File: src/rtl/vga_timing_pkg.sv
`default_nettype none
// ============================================================================
//  Module   : vga_timing_pkg
//  Purpose  : Default 640x480@60 VGA timing constants, derived totals and
//             sync window bounds, shared with the downstream pixel generator.
//  Revision : 1.0  initial release
// ============================================================================
package vga_timing_pkg;

    localparam int c_cnt_w = 10;

    typedef logic [c_cnt_w-1:0] count_t;

    // Horizontal timing in pixels
    localparam int c_h_visible = 640;
    localparam int c_h_front   = 16;
    localparam int c_h_sync    = 96;
    localparam int c_h_back    = 48;
    localparam int c_h_total   = c_h_visible + c_h_front + c_h_sync + c_h_back;

    // Vertical timing in lines
    localparam int c_v_visible = 480;
    localparam int c_v_front   = 10;
    localparam int c_v_sync    = 2;
    localparam int c_v_back    = 33;
    localparam int c_v_total   = c_v_visible + c_v_front + c_v_sync + c_v_back;

    // Sync windows are half-open: [start, end)
    localparam int c_hs_start  = c_h_visible + c_h_front;
    localparam int c_hs_end    = c_hs_start + c_h_sync;
    localparam int c_vs_start  = c_v_visible + c_v_front;
    localparam int c_vs_end    = c_vs_start + c_v_sync;

    // Unsigned test of lo <= cnt < hi
    function automatic logic in_window(input count_t cnt, input count_t lo, input count_t hi);
        return (cnt >= lo) && (cnt < hi);
    endfunction

endpackage
`default_nettype wire

File: src/rtl/mod_counter.sv
`default_nettype none
// ============================================================================
//  Module   : mod_counter
//  Purpose  : Modulo-N up counter with enable. Exposes the registered count,
//             the count it will take on the next edge, and a wrap strobe
//             that is high on the enabled cycle that returns it to zero.
//  Revision : 1.0  initial release
// ============================================================================
module mod_counter #(
    parameter int MODULUS = 800,
    parameter int WIDTH   = 10
) (
    input  logic             clk,
    input  logic             rst,
    input  logic             i_en,
    output logic [WIDTH-1:0] o_count,
    output logic [WIDTH-1:0] o_count_next,
    output logic             o_wrap
);

    localparam logic [WIDTH-1:0] c_last = WIDTH'(MODULUS - 1);

    logic [WIDTH-1:0] r_count;
    logic [WIDTH-1:0] w_next;
    logic             w_wrap;

    // Next count: >= guards against ever sitting above the last value
    always_comb begin
        w_wrap = i_en && (r_count >= c_last);
        w_next = r_count;
        if (i_en) begin
            w_next = w_wrap ? '0 : (r_count + WIDTH'(1));
        end
    end

    // Count register; reset parks on the last value so the first enable wraps to 0
    always_ff @(posedge clk) begin
        if (rst) begin
            r_count <= c_last;
        end else begin
            r_count <= w_next;
        end
    end

    assign o_count      = r_count;
    assign o_count_next = w_next;
    assign o_wrap       = w_wrap;

endmodule
`default_nettype wire

File: src/rtl/vga_timing_gen.sv
`default_nettype none
// ============================================================================
//  Module   : vga_timing_gen
//  Purpose  : VGA raster timing. Horizontal and vertical modulo counters with
//             sync, visible-area and line/frame start flags, all registered
//             from next-state counts so flags align with HCOUNT/VCOUNT.
//  Revision : 1.0  initial release
// ============================================================================
module vga_timing_gen
    import vga_timing_pkg::*;
#(
    parameter int H_VISIBLE = c_h_visible,
    parameter int H_FRONT   = c_h_front,
    parameter int H_SYNC    = c_h_sync,
    parameter int H_BACK    = c_h_back,
    parameter int V_VISIBLE = c_v_visible,
    parameter int V_FRONT   = c_v_front,
    parameter int V_SYNC    = c_v_sync,
    parameter int V_BACK    = c_v_back
) (
    input  logic         CLKIN,
    input  logic         RESET,
    input  logic         PIXEL_EN,
    output logic [9:0]   HCOUNT,
    output logic [9:0]   VCOUNT,
    output logic         HSYNC_L,
    output logic         VSYNC_L,
    output logic         VIDEO_ON,
    output logic         LINE_START,
    output logic         FRAME_START
);

    localparam int     c_htot     = H_VISIBLE + H_FRONT + H_SYNC + H_BACK;
    localparam int     c_vtot     = V_VISIBLE + V_FRONT + V_SYNC + V_BACK;
    localparam count_t c_hvis     = c_cnt_w'(H_VISIBLE);
    localparam count_t c_vvis     = c_cnt_w'(V_VISIBLE);
    localparam count_t c_hs_lo    = c_cnt_w'(H_VISIBLE + H_FRONT);
    localparam count_t c_hs_hi    = c_cnt_w'(H_VISIBLE + H_FRONT + H_SYNC);
    localparam count_t c_vs_lo    = c_cnt_w'(V_VISIBLE + V_FRONT);
    localparam count_t c_vs_hi    = c_cnt_w'(V_VISIBLE + V_FRONT + V_SYNC);

    count_t w_h_count;
    count_t w_h_next;
    count_t w_v_count;
    count_t w_v_next;
    logic   w_h_wrap;
    logic   w_v_wrap;
    logic   w_hs_active;
    logic   w_vs_active;
    logic   w_visible;

    logic   r_hsync_l;
    logic   r_vsync_l;
    logic   r_video_on;
    logic   r_line_start;
    logic   r_frame_start;

    mod_counter #(
        .MODULUS (c_htot),
        .WIDTH   (c_cnt_w)
    ) u_hcnt (
        .clk          (CLKIN),
        .rst          (RESET),
        .i_en         (PIXEL_EN),
        .o_count      (w_h_count),
        .o_count_next (w_h_next),
        .o_wrap       (w_h_wrap)
    );

    // The vertical counter steps once per line, on the horizontal wrap
    mod_counter #(
        .MODULUS (c_vtot),
        .WIDTH   (c_cnt_w)
    ) u_vcnt (
        .clk          (CLKIN),
        .rst          (RESET),
        .i_en         (w_h_wrap),
        .o_count      (w_v_count),
        .o_count_next (w_v_next),
        .o_wrap       (w_v_wrap)
    );

    // Decode flags from the counts the registers will hold after this edge
    always_comb begin
        w_hs_active = in_window(w_h_next, c_hs_lo, c_hs_hi);
        w_vs_active = in_window(w_v_next, c_vs_lo, c_vs_hi);
        w_visible   = (w_h_next < c_hvis) && (w_v_next < c_vvis);
    end

    // Output flag registers; a vertical wrap only occurs on a horizontal wrap,
    // so it marks exactly the edge on which the raster enters (0,0)
    always_ff @(posedge CLKIN) begin
        if (RESET) begin
            r_hsync_l     <= 1'b1;
            r_vsync_l     <= 1'b1;
            r_video_on    <= 1'b0;
            r_line_start  <= 1'b0;
            r_frame_start <= 1'b0;
        end else begin
            r_hsync_l     <= ~w_hs_active;
            r_vsync_l     <= ~w_vs_active;
            r_video_on    <= w_visible;
            r_line_start  <= w_h_wrap;
            r_frame_start <= w_v_wrap;
        end
    end

    assign HCOUNT      = w_h_count;
    assign VCOUNT      = w_v_count;
    assign HSYNC_L     = r_hsync_l;
    assign VSYNC_L     = r_vsync_l;
    assign VIDEO_ON    = r_video_on;
    assign LINE_START  = r_line_start;
    assign FRAME_START = r_frame_start;

endmodule
`default_nettype wire
File: config.mk
export PLATFORM = ihp-sg13g2
export DESIGN_NAME = vga_timing_gen
export DESIGN_NICKNAME = d
export VERILOG_FILES = /design/src/rtl/vga_timing_pkg.sv /design/src/rtl/mod_counter.sv /design/src/rtl/vga_timing_gen.sv
export SDC_FILE = /design/constraint.sdc
export NUM_CORES = 1
export LEC_CHECK = 0
export BUFFER_PORTS_ARGS = -buffer_cell sg13g2_buf_2
export CAP_MARGIN = 20
export CORE_MARGIN = 22
export CORE_UTILIZATION = 59
export CTS_CLUSTER_SIZE = 8
export DETAILED_ROUTE_END_ITERATION = 7
export HOLD_SLACK_MARGIN = 0.1
export MAX_ROUTING_LAYER = Metal4
export PLACE_DENSITY = 0.86
export REMOVE_ABC_BUFFERS = 1
export SLEW_MARGIN = 10
export SYNTH_ARGS = -nofsm -noshare
export SYNTH_HDL_FRONTEND = slang
export SYNTH_SLANG_ARGS = --single-unit
File: constraint.sdc
create_clock -name CLKIN -period 1.7 [get_ports CLKIN]
set_clock_uncertainty 0.1 [all_clocks]
set_input_delay 0.17 -clock CLKIN [delete_from_list [all_inputs] [get_ports CLKIN]]
set_output_delay 0.17 -clock CLKIN [all_outputs]
set_load 0.01 [all_outputs]
=== Yosys cells after proc, flatten, opt, wreduce, memory -nomap -nowiden ===
Index checks and enable logic that the tools add are counted.

* Word-level logic and storage cells: 28
* Bits of input ports: 3
* Register bits after elaboration: 25

* Reduce and logical (&&, ||, !) cells: 5
* $add $sub $neg: 2
* Multiplexer cells: 4
* Order comparisons: 8
* Bitwise gates (word level): 2

{| class="wikitable"
|+ Operators with widths
! kind !! count
|-
| 2-to-1 mux 10 bit || 4
|-
| >= comparator 10 bit (second input constant) || 3
|-
| adder 10 x 1 -> 10 bit (second input constant) || 2
|-
| less-than comparator 10 bit (second input constant) || 2
|-
| less-than comparator 10 x 9 -> 1 bit (second input constant) || 2
|-
| >= comparator 10 x 9 -> 1 bit (second input constant) || 1
|-
| logical AND 1 bit || 5
|-
| inverter 1 bit || 2
|}

=== Logic depth before layout (Yosys ltp) ===
* Depth in word-level cells: 8
* Depth in mapped cells: 7
* Gate-level depth less buffers: 5

=== By module ===
Synthesis repeated with hierarchy kept, for this count alone.

* Cell total of the unflattened synthesis: 153
* Area total of the unflattened synthesis: 2,532.9 um^2

{| class="wikitable"
|+ By module, submodules not included
! module !! instances !! area each (um^2) !! cells an instance !! seq. area each (um^2)
|-
| mod_counter at u_vcnt || 1 || 1,094.0 || 68 || 489.9
|-
| mod_counter at u_hcnt || 1 || 1,043.3 || 64 || 489.9
|-
| vga_timing_gen || 1 || 395.5 || 21 || 244.9
|}

=== Worst setup path after synthesis ===
Ideal clock, no wire load.

* Path kind: register -> register
* From: register u_hcnt.r_count[0], in the netlist u_hcnt.o_count[0]
* To: register r_vsync_l, in the netlist VSYNC_L
* Arrival: 0.981 ns
* Path slack: 0.484 ns
* Stages on the path, launching flop included: 8
* Period minus slack after synthesis: 1.216 ns
* Path buffers: 2
* Library setup time: 0.135 ns
* Data required time: 1.465 ns
* Path through: dfrbpq_1 > and4_1 > buf_4 > a22oi_1 > buf_4 > or3_1 > a21oi_2 > nand4_1

* Cells in the longest elaborated chain, start to end: 8

{| class="wikitable"
|+ RTL lines
! element !! RTL line !! source
|-
| start: declaration || mod_counter.sv:23 || <nowiki>logic [WIDTH-1:0] r_count;</nowiki>
|-
| start signal: assignment || mod_counter.sv:39 || <nowiki>r_count <= c_last;</nowiki>
|-
| start signal: assignment || mod_counter.sv:41 || <nowiki>r_count <= w_next;</nowiki>
|-
| >= comparator 10 bit * || mod_counter.sv:29 || <nowiki>w_wrap = i_en && (r_count >= c_last);</nowiki>
|-
| logical AND 1 bit * || mod_counter.sv:29 ||
|-
| logical AND 1 bit || mod_counter.sv:29 ||
|-
| 2-to-1 mux 10 bit || mod_counter.sv:32 || <nowiki>w_next = w_wrap ? '0 : (r_count + WIDTH'(1));</nowiki>
|-
| 2-to-1 mux 10 bit * || mod_counter.sv:31 || <nowiki>if (i_en) begin</nowiki>
|-
| >= comparator 10 x 9 -> 1 bit / less-than comparator 10 x 9 -> 1 bit (equally long branches) || vga_timing_pkg.sv:36 || <nowiki>return (cnt >= lo) && (cnt < hi);</nowiki>
|-
| logical AND 1 bit * || vga_timing_pkg.sv:36 ||
|-
| inverter 1 bit * || vga_timing_gen.sv:101 || <nowiki>r_vsync_l <= ~w_vs_active;</nowiki>
|-
| end signal: assignment || vga_timing_gen.sv:101 ||
|-
| end: declaration || vga_timing_gen.sv:53 || <nowiki>logic r_vsync_l;</nowiki>
|}

Every way passes the cells marked *; elsewhere a longest branch is shown, timed or not.
A chain may end at the register's enable or synchronous reset.

=== Worst setup path in the final report ===
* From: register u_hcnt.r_count[1], in the netlist u_hcnt.o_count[1]
* To: register u_vcnt.r_count[7], in the netlist u_vcnt.o_count[7]

* Cells in the longest elaborated chain, start to end: 5

{| class="wikitable"
|+ RTL lines
! element !! RTL line
|-
| >= comparator 10 bit * || mod_counter.sv:29
|-
| logical AND 1 bit * || mod_counter.sv:29
|-
| logical AND 1 bit || mod_counter.sv:29
|-
| 2-to-1 mux 10 bit || mod_counter.sv:32
|-
| 2-to-1 mux 10 bit * || mod_counter.sv:31
|-
| end signal: assignment || mod_counter.sv:39
|-
| end signal: assignment || mod_counter.sv:41
|-
| end: declaration || mod_counter.sv:23
|}

Marked as above.

==> run metrics <==
Cell variety after synth 30; Buf+Inv Stages, Crit Path 1; CTS tree done; post-place setup slack 0.235 ns; crit-path leading delay family simple AND/OR/NAND/NOR gates; Vias 1138; Synth area leaders dfrbpq_1 52%, a21o_1 4.8%, nand2_1 4.3%; endpoint class of the critical path flop; RD Place Congestion 0.607; cts repair resizes 0; critical path type flop to flop; ant diodes 0; area of the multi-input gates 1070 um^2; Synth Instances 135; Hold Violations, Final 0; drt drc 0; Pwr per Cell Area 638 nW/um^2; Routed Antenna Nets 0; syn_area_per_cell 17.6 um^2; Yosys top cell area share 51.7%; first-pass GRT wire length 6840 um; max-fanout violation count 0; I/O Buffers 27; final setup vio count 0; Clk pin slew, worst setup/hold paths 0.08 ns; power share of the clock group 10.0%; Core Region 3800 um^2; Crit path required time 1.69 ns; Fin Setup TNS 0 ns; Die Y 107 um; unrepaired setup endpoints after global routing no; final worst path period share 87.6%; Ports 28; crit path launch type flop; Die Width 107 um; #FFs+latches synth 25; largest net degree at the start of global routing 9; area leader, netlist dfrbpq_1; max-cap viol count 0; post-synthesis sequential area ratio 51.7%; Max-slew headroom 91.2%; die area 11500 um^2; register area 1220 um^2; Leakage Power 73.3 nW; final core occ 75.0%; # Post-CTS Setup Buffers 0; via density per instance 5.84; H-tree depth 2; first-pass detailed-route iteration total 4; maximum VDD drop 9.84 mV; status finished, final reports clean; Total GRT Usage 7.88%; initial antenna violation count 0; combinational power share 31.9%; switching pwr 0.514 mW; CP Cell Sequence and4_1 -> a22oi_1 -> buf_1 -> nor3_1 -> xor2_1 -> and2_1; wire length per cell 21.6 um; worst hold path class input port to flop; Sequential Power Share 58.0%; CTS max path bufs 2; nets 197; commonest non-fill, non-tap cell in the layout buf_2; highest clock rate 672 MHz; PnR worst setup slack 0.211 ns; Synth-to-Final Area Change 20.3%; Worst Tran Pin Value 0.222 ns; Initial Utilization 62.3%; top_reg_cell synth dfrbpq_1; CP Max Fanout 6; post-layout minimum cycle time 1.49 ns; clock latency on the worst-skew pair 0.21 ns; worst path arrival time 1.48 ns; CTS Sinks 25; vias in the first global route 1125; total power 1.82 mW; iteration-0 DRC count of the detailed router 56; Post-Route WL 4220 um; Hold Buf Count CTS 1; Sw Share 28.2%; most frequent cells in the layout 32 x buf_2, 25 x dfrbpq_1, 25 x tiehi, 14 x nand2_1, 10 x and2_1; root buffer cell buf_2; Fillers 177; synthesized cell area 2370 um^2; CTS Buf Count 5; share of layout cells above drive strength 1 17.9%; hold slack final 0.156 ns; Critical Path Max Stage Delay 0.25 ns; Tap Cells 0; placed wire-length estimate 3430 um; row cnt 16; Ys Warns 1; Internal 1.30 mW; Max stage delay cell, worst path and4_1; Remaining Overflow, GRT 0; Final Max Slew Viols 0
worst register-to-register path, stage by stage (launching register included):
cell and delay (ns):
dfrbpq_1 0.24, and4_1 0.25, a22oi_1 0.18, buf_1 0.16, nor3_1 0.17, xor2_1 0.16
and2_1 0.10
per-stage QoR:
| step | instances | area [um^2] |
|---|---|---|
| floorplan | 154 | 2490 |
| global placement | 186 | 2770 |
| detailed placement | 186 | 2770 |
| CTS | 195 | 2850 |
| global route | 195 | 2850 |
| finish | 195 | 2850 |
Yosys cell counts, types with 2 or more instances:
cell / instances
xor2_1: 7
inv_1: 2
a21o_1: 9
nand3_1: 5
buf_4: 2
nand4_1: 2
nand2_1: 14
nor2_1: 6
nand3b_1: 2
and4_1: 4
dfrbpq_1: 25
and2_1: 10
nand2b_1: 5
and3_1: 2
xnor2_1: 7
buf_1: 2
nor3_1: 9
o21ai_1: 5
nor2b_1: 2
a21oi_1: 4
or3_1: 2
per-layer routing:
metal	GRT usage, %	up-vias	wire, um
Metal5	-	-	0
Metal2	15.3	511	2240
Metal4	0	0	190
Metal3	8.19	51	1790
Metal1	-	576	-
cell type report:
| class | count | share of cell area (%) |
|---|---|---|
| Sequential cell | 25 | 43.0 |
| Multi-Input combinational cell | 102 | 37.7 |
| Timing Repair Buffer | 33 | 10.4 |
| Tie cell | 25 | 6.37 |
| Clock buffer | 5 | 1.59 |
| Clock inverter | 3 | 0.573 |
| Inverter | 2 | 0.382 |
power by group through the flow:
stage	logic [mW]	clock network, mW	registers (mW)
2_1_floorplan	0.355	0	1.07
3_3_place_gp	0.562	0	1.06
3_5_place_dp	0.581	0	1.07
4_1_cts	0.585	0.189	1.05
5_1_grt	0.647	0.210	1.07
6_report	0.581	0.182	1.06
state kept, by name (all words and copies together) (netlist names):
| name | count |
|---|---|
| VIDEO_ON | 1 |
| LINE_START | 1 |
| FRAME_START | 1 |
| u_vcnt.o_count | 10 |
| VSYNC_L | 1 |
| u_hcnt.o_count | 10 |
| HSYNC_L | 1 |
kinds of logic after synthesis:
family / synth area share [%]
simple gates: 26.6
flops: 51.7
compound gates: 9.34
xor+xnor: 8.58
buf+inv: 2.68
mux: 0.766
other cells: 0.306
worst paths after layout:
path | start | slack (ns) | end | depth (start not counted)
worst min register to register | u_vcnt.o_count[4] | 0.29 | u_vcnt.o_count[4] | 2
worst min-delay path | PIXEL_EN | 0.16 | u_hcnt.o_count[0] | 3
worst max-delay path | u_hcnt.o_count[1] | 0.21 | u_vcnt.o_count[7] | 6
worst max register to register | u_hcnt.o_count[1] | 0.21 | u_vcnt.o_count[7] | 6
Power figures use the tool's default switching activity.
